--- config.mk ---
export PLATFORM = asap7
export DESIGN_NAME = count_enable_gen
export DESIGN_NICKNAME = d
export VERILOG_FILES = /design/src/rtl/count_enable_gen.sv
export SDC_FILE = /design/constraint.sdc
export NUM_CORES = 1
export LEC_CHECK = 0
export BUFFER_PORTS_ARGS = -buffer_cell BUFx2_ASAP7_75t_R
export CORE_MARGIN = 2.5
export CORE_UTILIZATION = 45
export CORNER = BC
export CTS_CLUSTER_DIAMETER = 30
export DETAILED_ROUTE_END_ITERATION = 8
export PLACE_DENSITY = 0.7
export SYNTH_ARGS = -nofsm -noshare
export SYNTH_HDL_FRONTEND = slang
export SYNTH_SLANG_ARGS = --single-unit
--- constraint.sdc ---
# times in ps, capacitances in fF
create_clock -name clk_i -period 200 [get_ports clk_i]
set_input_delay 40 -clock clk_i [delete_from_list [all_inputs] [get_ports clk_i]]
set_output_delay 40 -clock clk_i [all_outputs]
set_load 0.5 [all_outputs]
--- src/rtl/count_enable_gen.sv ---
// Prescaled count-enable generator with run/stop control for up_down_counter.
// Optional dir_in debounce is enabled by defining DIR_DEBOUNCE_EN.
//
// state | meaning
// IDLE  | prescaler cleared, no pulses, sel tracks direction every cycle
// RUN   | prescaler counting, enable pulses on wrap, sel updates on wrap only
module count_enable_gen #(
  parameter int unsigned       DIV_W       = 24,
  parameter logic [DIV_W-1:0]  DEFAULT_DIV = 24'd12499999,
  parameter logic [15:0]       DB_CYCLES   = 16'd50000
) (
  input  logic             clk_i,
  input  logic             rst_i,
  input  logic             start_i,
  input  logic             stop_i,
  input  logic             div_load_i,
  input  logic [DIV_W-1:0] div_val_i,
  input  logic             dir_in_i,
  output logic             enable_o,
  output logic             sel_o,
  output logic             running_o
);

  typedef enum logic {IDLE = 1'b0, RUN = 1'b1} state_t;

  state_t           state_q, state_d;
  logic [DIV_W-1:0] pre_q, pre_d;
  logic [DIV_W-1:0] div_q, div_d;
  logic [DIV_W-1:0] pend_q, pend_d;
  logic             pend_vld_q, pend_vld_d;
  logic             enable_q, enable_d;
  logic             sel_q, sel_d;
  logic             running_q, running_d;
  logic             dir_eff;
  logic             wrap;

`ifdef DIR_DEBOUNCE_EN
  logic        sync1_q, sync2_q, dir_db_q;
  logic [15:0] db_cnt_q;

  // A new direction is accepted only after it has held for DB_CYCLES cycles.
  always_ff @(posedge clk_i) begin
    if (rst_i) begin
      sync1_q  <= 1'b0;
      sync2_q  <= 1'b0;
      dir_db_q <= 1'b0;
      db_cnt_q <= 16'd0;
    end else begin
      sync1_q <= dir_in_i;
      sync2_q <= sync1_q;
      if (sync2_q != dir_db_q) begin
        if (db_cnt_q == DB_CYCLES - 16'd1) begin
          dir_db_q <= sync2_q;
          db_cnt_q <= 16'd0;
        end else begin
          db_cnt_q <= db_cnt_q + 16'd1;
        end
      end else begin
        db_cnt_q <= 16'd0;
      end
    end
  end

  assign dir_eff = dir_db_q;
`else
  logic unused_db;
  assign unused_db = ^DB_CYCLES;
  assign dir_eff   = dir_in_i;
`endif

  assign wrap = (pre_q == div_q);

  always_comb begin
    state_d    = state_q;
    pre_d      = pre_q;
    div_d      = div_q;
    pend_d     = pend_q;
    pend_vld_d = pend_vld_q;
    enable_d   = 1'b0;
    sel_d      = sel_q;
    case (state_q)
      IDLE: begin
        sel_d = dir_eff;
        if (div_load_i) div_d = div_val_i;
        if (start_i && !stop_i) begin
          state_d = RUN;
          pre_d   = '0;
        end
      end
      RUN: begin
        if (stop_i) begin
          // Any outstanding divider change takes effect as the run ends.
          state_d    = IDLE;
          pre_d      = '0;
          pend_vld_d = 1'b0;
          if (div_load_i)      div_d = div_val_i;
          else if (pend_vld_q) div_d = pend_q;
        end else begin
          if (wrap) begin
            pre_d    = '0;
            enable_d = 1'b1;
            sel_d    = dir_eff;
            if (pend_vld_q) begin
              div_d      = pend_q;
              pend_vld_d = 1'b0;
            end
          end else begin
            pre_d = pre_q + DIV_W'(1);
          end
          if (div_load_i) begin
            pend_d     = div_val_i;
            pend_vld_d = 1'b1;
          end
        end
      end
      default: state_d = IDLE;
    endcase
    running_d = (state_d == RUN);
  end

  always_ff @(posedge clk_i) begin
    if (rst_i) begin
      state_q    <= IDLE;
      pre_q      <= '0;
      div_q      <= DEFAULT_DIV;
      pend_q     <= '0;
      pend_vld_q <= 1'b0;
      enable_q   <= 1'b0;
      sel_q      <= 1'b0;
      running_q  <= 1'b0;
    end else begin
      state_q    <= state_d;
      pre_q      <= pre_d;
      div_q      <= div_d;
      pend_q     <= pend_d;
      pend_vld_q <= pend_vld_d;
      enable_q   <= enable_d;
      sel_q      <= sel_d;
      running_q  <= running_d;
    end
  end

  assign enable_o  = enable_q;
  assign sel_o     = sel_q;
  assign running_o = running_q;

endmodule

# After elaboration in Yosys (flattened, before gate mapping)
# Cells that the tools add are included.
# Widths: inputs -> output; s select.
[totals] register_bits=76
[classes] n_addsub=1 n_bitwise=2 n_eq_ne=6 n_mux=20 n_reduce_logical=8
[op_table] op="$mux 24" n=8
[op_table] op="$pmux 24 s2" n=2
[op_table] op="$add 24x1->24 const B" n=1
[op_table] op="$eq 24x24->1" n=1
[op_table] op="$mux 1" n=8
[op_table] op="$ne 2x2->1 const B" n=3
[op_table] op="$reduce_and 2->1" n=3
[op_table] op="$pmux 1 s2" n=2
[op_table] op="$ne 3x2->1 const B" n=1
[op_table] op="$reduce_and 3->1" n=1
[op_table] op="$reduce_bool 3->1" n=1
[op_table] op="$reduce_or 3->1" n=1
[op_table] op="$ne 2x1->1 const B" n=1
[op_table] op="$not 1->1" n=2
[op_table] op="$logic_and 1x1->1" n=1
[op_table] op="$logic_not 1->1" n=1

# Depth between registers and ports, before layout
# Gate-level depths: netlist of run 1.
[logic_depth] depth_word=4 ltp_mapped=8 mapped_depth_nobuf=6

# Worst setup path after synthesis of run 1
# No wires, ideal clock.
[synth_timing] path_kind="register to register" from="register pre_q[11]" to="register pre_q[23]" path_slack_ps=-24.4 synth_period_minus_slack_ps=224.4 arrival_time_ps=209.5 t_required_ps=185.1 path_buffers=0 stages_incl_launch_ff=7 cell_sequence="DFFHQNx1 > OR3x1 > OR3x1 > OR5x1 > OR5x1 > XOR2x2 > AND2x4"
[synth_between] elab_chain_len=4 elab_cells_between_ends=5 classes_between="add/sub: 1; eq/ne: 1; mux: 3"
[synth_lines] element="start, declared" line_no="27" text="logic [DIV_W-1:0] pre_q, pre_d;"
[synth_lines] element="start signal, assigned" line_no="133" text="pre_q <= pre_d;"
[synth_lines] element="$add 24x1->24 / $eq 24x24->1 (equally long branches)" line_no="108, 71"
[synth_lines] element="$mux 24 *" line_no="99" text="if (wrap) begin"
[synth_lines] element="$mux 24 *" line_no="91" text="if (stop_i) begin"
[synth_lines] element="$pmux 24 s2 *" line_no="81" text="case (state_q)"
# Mark *: on every way between the ends. The rest lies on a longest branch, timed or not.
# A chain may end at the register's enable or synchronous reset.

# Worst setup path after layout of run 1
[layout_timing] from="register pre_q[10]" to="register pre_q[18]"
# Same word-level chain as after synthesis.

==> results of run 1 <==
[power groups by stage]
stage	sequential [uW]	clock [uW]	combinational, uW
after floorplan	632	0	127
after global placement	635	0	165
after detailed placement	635	0	166
after CTS	614	447	174
after global routing	614	465	182
final	613	442	175
[logic make-up (layout without fill, tap and decap cells)]
logic type / Yosys count / count (layout) / share of synthesized area (%)
buffers and inverters: 39 / 126 / 5.74
AO/OA/AOI/OAI: 65 / 66 / 14.4
AND/OR/NAND/NOR: 186 / 186 / 31.9
XOR/XNOR: 32 / 32 / 9.18
flip-flops: 76 / 76 / 38.8
[stage by stage]
step,setup WS (ps),hold WS (ps),area [um^2]
after floorplan,-23.8,41.4,59.4
after global placement,-22.2,43.6,66.8
after detailed placement,-25.3,44.2,66.8
after CTS,-17.9,10.1,71.0
after global routing,-19.7,8.82,71.2
final,-15.2,11.8,71.2
[critical path, cell delays in order (launching register included)]
cell	delay [ps]
DFFHQNx1	48
OR3x1	26
OR3x1	23
BUFx3	15
OR4x2	28
OR4x1	27
XOR2x2	26
AND2x4	13
[state kept, by name, indices dropped and copies added, names as in the netlist]
name / flops
enable_o: 1
div_q: 24
sel_o: 1
pend_vld_q: 1
pre_q: 24
running_o: 1
pend_q: 24
[cells in the mapped netlist]
library cell | count | share of area [%]
BUFx2 | 23 | 2.9
OR5x1 | 4 | 0.82
OR3x2 | 1 | 0.18
OR4x1 | 4 | 0.71
AND3x1 | 16 | 2.4
AOI21x1 | 17 | 3.5
NAND2x1 | 57 | 8.7
NAND2x2 | 1 | 0.26
BUFx3 | 2 | 0.31
AND5x2 | 2 | 1.0
OR4x2 | 3 | 0.61
AO31x2 | 1 | 0.41
OR2x2 | 4 | 0.61
XNOR2x2 | 16 | 4.5
AND2x4 | 8 | 2.0
AOI211x1 | 10 | 3.1
AND4x1 | 14 | 2.5
AND2x2 | 17 | 2.6
OR3x1 | 33 | 5.0
BUFx4f | 1 | 0.20
INVx3 | 1 | 0.13
XNOR2x1 | 8 | 2.4
NOR2x1 | 3 | 0.46
AND3x2 | 2 | 0.36
OA211x2 | 28 | 5.7
OAI21x1 | 8 | 1.6
OR3x4 | 1 | 0.23
BUFx6f | 7 | 1.8
DFFHQNx1 | 76 | 39
XOR2x2 | 8 | 2.2
AND5x1 | 16 | 3.3
AO21x1 | 1 | 0.15
INVx1 | 5 | 0.38
[timing repair]
item | in CTS | in global routing
setup buffers | 9 | 1
hold buffers | 0 | 0
resized for setup | 16 | 4
cloned | 5 | 1
setup endpoints to repair | 48 | 50
pin swaps | 26 | 11
[final cells by class]
cell class	count	area [um^2]
multi-input combinational	284	34.6
inverter	6	0.292
clock inverter	2	0.146
timing repair buffer	105	9.75
fill	599	53.1
clock buffer	13	1.82
sequential	76	22.2
tap	82	2.39
[worst min-delay path by stage]
stage | end | depth (start not counted) | slack [ps] | start
after global routing | sel_o | 2 | 9 | dir_in_i
after detailed placement | div_q[16] | 1 | 44 | div_q[16]
after floorplan | div_q[14] | 1 | 41 | div_q[14]
after global placement | div_q[16] | 1 | 44 | div_q[16]
final | sel_o | 2 | 12 | dir_in_i
after CTS | sel_o | 2 | 10 | dir_in_i
[routing by layer]
| metal | GRT usage [%] | vias up | share of wire [%] |
|---|---|---|---|
| M3 | 9.30 | 170 | 45 |
| M7 | 0 | - | 0 |
| M2 | 11.8 | 2147 | 41 |
| M4 | 2.39 | 33 | 9.0 |
| M6 | 0 | 0 | 0 |
| M1 | - | 1582 | - |
| M5 | 2.10 | 0 | 4.2 |
==> impl_metrics.json, run 1 <==
{
  "dp.cells": 537,
  "wl_m2_um": 461,
  "grt_max_degree": 29,
  "path_max_fanout": 3,
  "power_density_nw_per_um2": 17300,
  "fin_worst_skew_ps": 2.70,
  "dp_hpwl_um": 797,
  "syn_area_per_cell_um2": 0.144,
  "hold_viol": 0,
  "drt-total-wl_um": 1110,
  "drc_errors": 0,
  "place_congestion": 0.588,
  "cts_made_buffers": 9,
  "worst_slew_pin_slew_ps": 57.7,
  "crit_type": "reg -> reg",
  "crit_end": "pre_q[18]",
  "synthToLayoutAreaGrowth_pct": 24.6,
  "htree_levels": 3,
  "netlist_instances": 398,
  "fin_crit_ps": 215,
  "relSlewSlack_pct": 82.0,
  "wl_m3_um": 504,
  "drt_iter0_drc": 84,
  "r2r_slack_ps": -15,
  "synth_nets": 428,
  "ys_warn_count": 1,
  "finalSetupTns_ps": -516,
  "worst-endpoint-arrival_ps": 256,
  "cts_sinks": 76,
  "route.m4.wl_um": 100,
  "num_antenna_cells": 0,
  "status": "finished with violations",
  "io_pins": 33,
  "max_freq_ghz": 4.65,
  "first_pass_iters": 4,
  "ant_nets": 0,
  "design.core.area_um2": 124,
  "clock_path_buffers": 2,
  "switching_power_uw": 304,
  "reg2reg_from": "pre_q[10]",
  "p_int_uw": 926,
  "grt_pass1_vias": 3639,
  "ir_drop_uv": 8270,
  "cellLeakagePower_uw": 0.0493,
  "dieArea_um2": 265,
  "die_height_um": 16.3,
  "nets": 512,
  "maxCapViolCount": 0,
  "combPwrFrac_pct": 14.2,
  "startpoint": "pre_q[10]",
  "wl_per_cell_um": 1.96,
  "final_util_pct": 57.3,
  "die_x_um": 16.3,
  "setup_viol": 50,
  "portBuffers": 32,
  "yosysSeqAreaShare_pct": 38.8,
  "switching_share_pct": 24.7,
  "finalCritPeriodShare_pct": 108,
  "maxSlewViolCount": 0,
  "reg2reg_to": "pre_q[18]",
  "critPathLaunchType": "flip-flop",
  "mostFrequentLayoutCells": "DFFHQNx1 (72), NAND2x1 (57), BUFx3 (54), OR3x1 (33), BUFx2 (33)",
  "synth.ff_latch_count": 76,
  "cp-end-kind": "flip-flop",
  "dr_total_vias": 3932,
  "cts_tree": "built",
  "synth_area_um2": 57.2,
  "rsz0062_at_grt": "true",
  "violations": "negative setup slack",
  "hold_class": "in -> reg",
  "globalRouteOverflowTotal": 0,
  "setup_ws_ps": -15.2,
  "start_util_pct": 46.0,
  "reg2reg_depth": 7,
  "total_power_uw": 1230,
  "vias_per_cell": 6.92,
  "clock_latency_ps": 47,
  "root_buffer": "BUFx4",
  "cts.clk_slew.worst_paths_ps": 17,
  "seqPwrFrac_pct": 49.9,
  "grt_util_all_layers_pct": 5.21,
  "stdcell_count": 568,
  "grt_pass1_wl_um": 1800,
  "required_ps": 240,
  "layout-drive-gt1-share_pct": 48.1,
  "p_clk_share_pct": 35.9,
  "final_common_cell": "DFFHQNx1",
  "netlist-cell-type-count": 33,
  "rows": 41
}
Note: power is estimated with default switching activity, not from simulation.
==> inputs of run 2 (changes only) <==
Settings changed: SETUP_SLACK_MARGIN set to 40.0.
==> impl_metrics.json, run 2 (synthesis gave the netlist of run 1 again) <==
{
  "vias_per_cell": 6.89,
  "cts_made_buffers": 9,
  "final_util_pct": 57.0,
  "dp.cells": 537,
  "cp_slowest_cell": "DFFHQNx1",
  "path_common_cell": "AND4x1",
  "wl_per_cell_um": 2.03,
  "grt_util_all_layers_pct": 5.11,
  "cp_slowest_stage_delay_ps": 48,
  "portBuffers": 32,
  "violations": "negative setup slack",
  "place_congestion": 0.561,
  "grt_max_degree": 43,
  "num_antenna_cells": 0,
  "worst-endpoint-arrival_ps": 261,
  "ir_drop_uv": 8330,
  "grt_pass1_vias": 3644,
  "postCtsHoldBufs": 0,
  "hold_class": "in -> reg",
  "final_common_cell": "DFFHQNx1",
  "r2r_slack_ps": -17,
  "crit_chain": "XNOR2x1 -> AND4x1 -> AND5x2 -> BUFx6f -> AND4x1 -> AOI211x1 -> BUFx3 -> AND3x1",
  "design.core.area_um2": 124,
  "maxCapViolCount": 0,
  "die_x_um": 16.3,
  "finalSetupTns_ps": -666,
  "ant_nets": 0,
  "rsz0062_at_grt": "true",
  "cp-end-kind": "flip-flop",
  "dr_total_vias": 3895,
  "start_util_pct": 46.0,
  "relSlewSlack_pct": 82.8,
  "clock_latency_ps": 47,
  "maxSlewViolCount": 0,
  "setup_viol": 50,
  "stdcell_count": 565,
  "critical_path_buf_inv_count": 2,
  "worst_slew_pin_slew_ps": 55.0,
  "clock_path_buffers": 2,
  "nets": 510,
  "layout-drive-gt1-share_pct": 47.0,
  "fin_crit_ps": 217,
  "drt_iter0_drc": 90,
  "max_freq_ghz": 4.60,
  "dp_hpwl_um": 812,
  "finalCritPeriodShare_pct": 109,
  "first_pass_iters": 3,
  "fin_worst_skew_ps": 3.37,
  "cts.clk_slew.worst_paths_ps": 17,
  "cts_sinks": 76,
  "holdWs_ps": 12.5,
  "route.m4.wl_um": 91,
  "root_buffer": "BUFx4",
  "wl_m3_um": 552,
  "drt-total-wl_um": 1150,
  "hold_viol": 0,
  "dieArea_um2": 265,
  "path_max_fanout": 11,
  "globalRouteOverflowTotal": 0,
  "htree_levels": 3,
  "top_regs": "div_q (24), pend_q (24), pre_q (24)",
  "wl_m2_um": 471,
  "setup_ws_ps": -17.3,
  "drc_errors": 0,
  "power_density_nw_per_um2": 17100,
  "cellLeakagePower_uw": 0.0496,
  "die_height_um": 16.3,
  "crit_type": "reg -> reg",
  "cts_tree": "built",
  "crit_family": "simple AND/OR/NAND/NOR gates",
  "required_ps": 244,
  "rows": 41,
  "mostFrequentLayoutCells": "DFFHQNx1 (75), NAND2x1 (57), BUFx3 (49), OR3x1 (33), BUFx2 (33)",
  "status": "finished with violations",
  "synthToLayoutAreaGrowth_pct": 23.9,
  "critPathLaunchType": "flip-flop",
  "io_pins": 33,
  "place_ws_ps": -24.1,
  "grt_pass1_wl_um": 1770
}
-- run 2: final cells by class --
class	instances	area (um^2)
clock buffers	14	1.85
fillers	605	53.5
inverters	6	0.292
multi-input cells	284	34.3
flip-flops and latches	76	22.2
well taps	82	2.39
repair buffers	103	9.81
-- run 2: worst register-to-register path, stage delays in order (launching register included) --
cell and delay, ps:
DFFHQNx1 48, XNOR2x1 19, AND4x1 25, AND5x2 27
BUFx6f 14, AND4x1 23, AOI211x1 14, BUFx3 28
AND3x1 15
-- run 2: through the flow --
step	area [um^2]	power [uW]
after floorplan	59.4	759
after global placement	66.7	797
after detailed placement	66.7	799
after CTS	69.6	1210
after global routing	70.8	1240
final	70.8	1210
-- run 2: worst paths after layout --
| check | startpoint | to | cells past startpoint |
|---|---|---|---|
| setup reg to reg | pre_q[5] | pre_q[2] | 8 |
| hold / removal | dir_in_i | sel_o | 2 |
| setup / recovery | pre_q[5] | pre_q[2] | 8 |
| hold reg to reg | div_q[14] | div_q[14] | 1 |
-- run 2: repair_timing --
item | 4_1_cts | 5_1_grt
setup endpoints to repair | 76 | 76
setup buffers | 3 | 4
gates resized for setup | 13 | 15
pin swaps | 9 | 9
cloned | 2 | 5
-- run 2: metal layers --
layer	part of all wire (%)	global-route usage, %	vias up
M7	0	0	-
M6	0	0	0
M5	2.6	1.61	0
M4	7.9	2.39	31
M3	48	9.94	132
M2	41	10.9	2159
M1	-	-	1573
-- run 2: power by group --
group	internal, uW	switching, uW	leakage [uW]	total (uW)
clock network	232	194	0.00154	426
registers	597	17.2	0.0120	614
logic	90.0	80.8	0.0360	171
total	919	292	0.0496	1210
==> inputs of run 3 (changes only) <==
Settings changed: PLACE_DENSITY 0.7 to 0.68.
Clock period 200 ps to 270 ps, I/O delays scaled along.
==> impl_metrics.json, run 3 (synthesis gave the netlist of run 1 again) <==
{
  "status": "finished clean",
  "fin_worst_skew_ps": 3.34,
  "cellLeakagePower_uw": 0.0398,
  "maxSlewViolCount": 0,
  "grt_pass1_wl_um": 1680,
  "cts.clk_slew.worst_paths_ps": 19,
  "dieArea_um2": 265,
  "cts_made_buffers": 9,
  "switching_power_uw": 218,
  "io_pins": 33,
  "p_clk_share_pct": 36.3,
  "reg2reg_to": "pre_q[23]",
  "nFillCells": 598,
  "design.core.area_um2": 124,
  "hold_viol": 0,
  "layout-drive-gt1-share_pct": 38.0,
  "hold_class": "in -> reg",
  "cts_sinks": 76,
  "synthToLayoutAreaGrowth_pct": 9.79,
  "die_x_um": 16.3,
  "route.m4.wl_um": 96,
  "globalRouteOverflowTotal": 0,
  "worst-endpoint-arrival_ps": 267,
  "relSlewSlack_pct": 62.0,
  "htree_levels": 3,
  "combPwrFrac_pct": 12.0,
  "worst_slew_pin_slew_ps": 121,
  "root_buffer": "BUFx4",
  "crit_chain": "OR3x1 -> OR3x1 -> OR5x1 -> OR5x1 -> XOR2x2 -> AND2x4",
  "place_area_um2": 60.1,
  "crit_end": "pre_q[23]",
  "finalCritPeriodShare_pct": 84.0,
  "maxCapViolCount": 0,
  "grt_pass1_vias": 3331,
  "die_height_um": 16.3,
  "stdcell_count": 511,
  "grt_max_degree": 49,
  "dp.cells": 491,
  "critPathLaunchType": "flip-flop",
  "top_layer_used": "M5",
  "finalInstanceArea_um2": 62.8,
  "num_antenna_cells": 0,
  "top_regs": "div_q (24), pend_q (24), pre_q (24)",
  "mostFrequentLayoutCells": "DFFHQNx1 (71), NAND2x1 (57), BUFx2 (34), OR3x1 (32), OA211x2 (28)",
  "grt_util_all_layers_pct": 4.84,
  "switching_share_pct": 24.7,
  "wl_m2_um": 440,
  "portBuffers": 32,
  "seqPwrFrac_pct": 51.6,
  "path_max_fanout": 4,
  "fin_crit_ps": 227,
  "nets": 455,
  "clock_path_buffers": 2,
  "cp_slowest_cell": "DFFHQNx2",
  "drc_errors": 0,
  "reg2reg_from": "pre_q[10]",
  "setup_viol": 0,
  "place_congestion": 0.574,
  "r2r_slack_ps": 43,
  "drt_iter0_drc": 108,
  "required_ps": 310,
  "wl_m3_um": 480,
  "dp_hpwl_um": 719,
  "power_density_nw_per_um2": 14000,
  "wl_per_cell_um": 2.05,
  "cp_slowest_stage_delay_ps": 51,
  "reg2reg_depth": 6,
  "drt-total-wl_um": 1050,
  "dr_total_vias": 3661,
  "max_freq_ghz": 4.41,
  "cts_tree": "built",
  "first_pass_iters": 4,
  "finalSetupTns_ps": 0,
  "ir_drop_uv": 6340,
  "clock_latency_ps": 48,
  "start_util_pct": 46.0,
  "ant_nets": 0,
  "rows": 41,
  "crit_type": "reg -> reg",
  "startpoint": "pre_q[10]",
  "cp-end-kind": "flip-flop",
  "p_int_uw": 663,
  "final_common_cell": "DFFHQNx1",
  "vias_per_cell": 7.16,
  "rsz0062_at_grt": "false"
}
-- run 3: how the worst min path moves through the flow --
stage | start | end | slack, ps | cells past startpoint
after CTS | dir_in_i | sel_o | 24 | 2
final | div_val_i[12] | pend_q[12] | 26 | 2
after global placement | div_q[14] | div_q[14] | 43 | 1
after global routing | dir_in_i | sel_o | 23 | 2
after detailed placement | div_q[9] | div_q[9] | 43 | 1
after floorplan | div_q[14] | div_q[14] | 41 | 1
-- run 3: repair_timing --
item	in CTS	in global routing
setup buffers	0	4
cloned	1	0
setup endpoints to repair	23	17
hold buffers	0	0
pin swaps	1	1
gates resized for setup	2	4
-- run 3: cell type report --
cell class	instances	area (um^2)	area share [%]
clock buffers	13	1.74	2.76
clock inverters	2	0.175	0.279
inverters	6	0.292	0.465
multi-input cells	284	32.0	50.9
flip-flops and latches	76	22.2	35.4
well taps	82	2.39	3.81
repair buffers	48	3.97	6.32
-- run 3: power by group through the flow --
stage	Sequential, uW	Combinational, uW	Clock (uW)
final	455	106	320
after global routing	456	111	335
after CTS	455	106	323
after detailed placement	471	105	0
after global placement	471	104	0
after floorplan	468	88.6	0
-- run 3: critical path, delay by kind of cell (launching register included) --
kind | cells | cell delay [ps]
flip-flops | 1 | 51
XOR/XNOR | 1 | 27
AND/OR/NAND/NOR | 5 | 142
-- run 3: metrics by stage --
stage | setup WS, ps | power (uW) | hold slack, ps | utilization, %
2_1_floorplan | 45.6 | 557 | 41.4 | -
3_3_place_gp | 27.2 | 575 | 42.8 | 48.4
3_5_place_dp | 26.0 | 576 | 42.8 | 48.4
4_1_cts | 40.3 | 884 | 24.5 | 50.1
5_1_grt | 40.3 | 901 | 23.3 | 50.5
6_report | 43.3 | 881 | 26.1 | 50.5
-- run 3: routing by layer --
metal / up-vias / GRT usage, %
M1: 1465 / -
M2: 2006 / 11.0
M3: 158 / 8.74
M4: 32 / 2.27
M5: 0 / 1.74
M6: 0 / 0
M7: - / 0
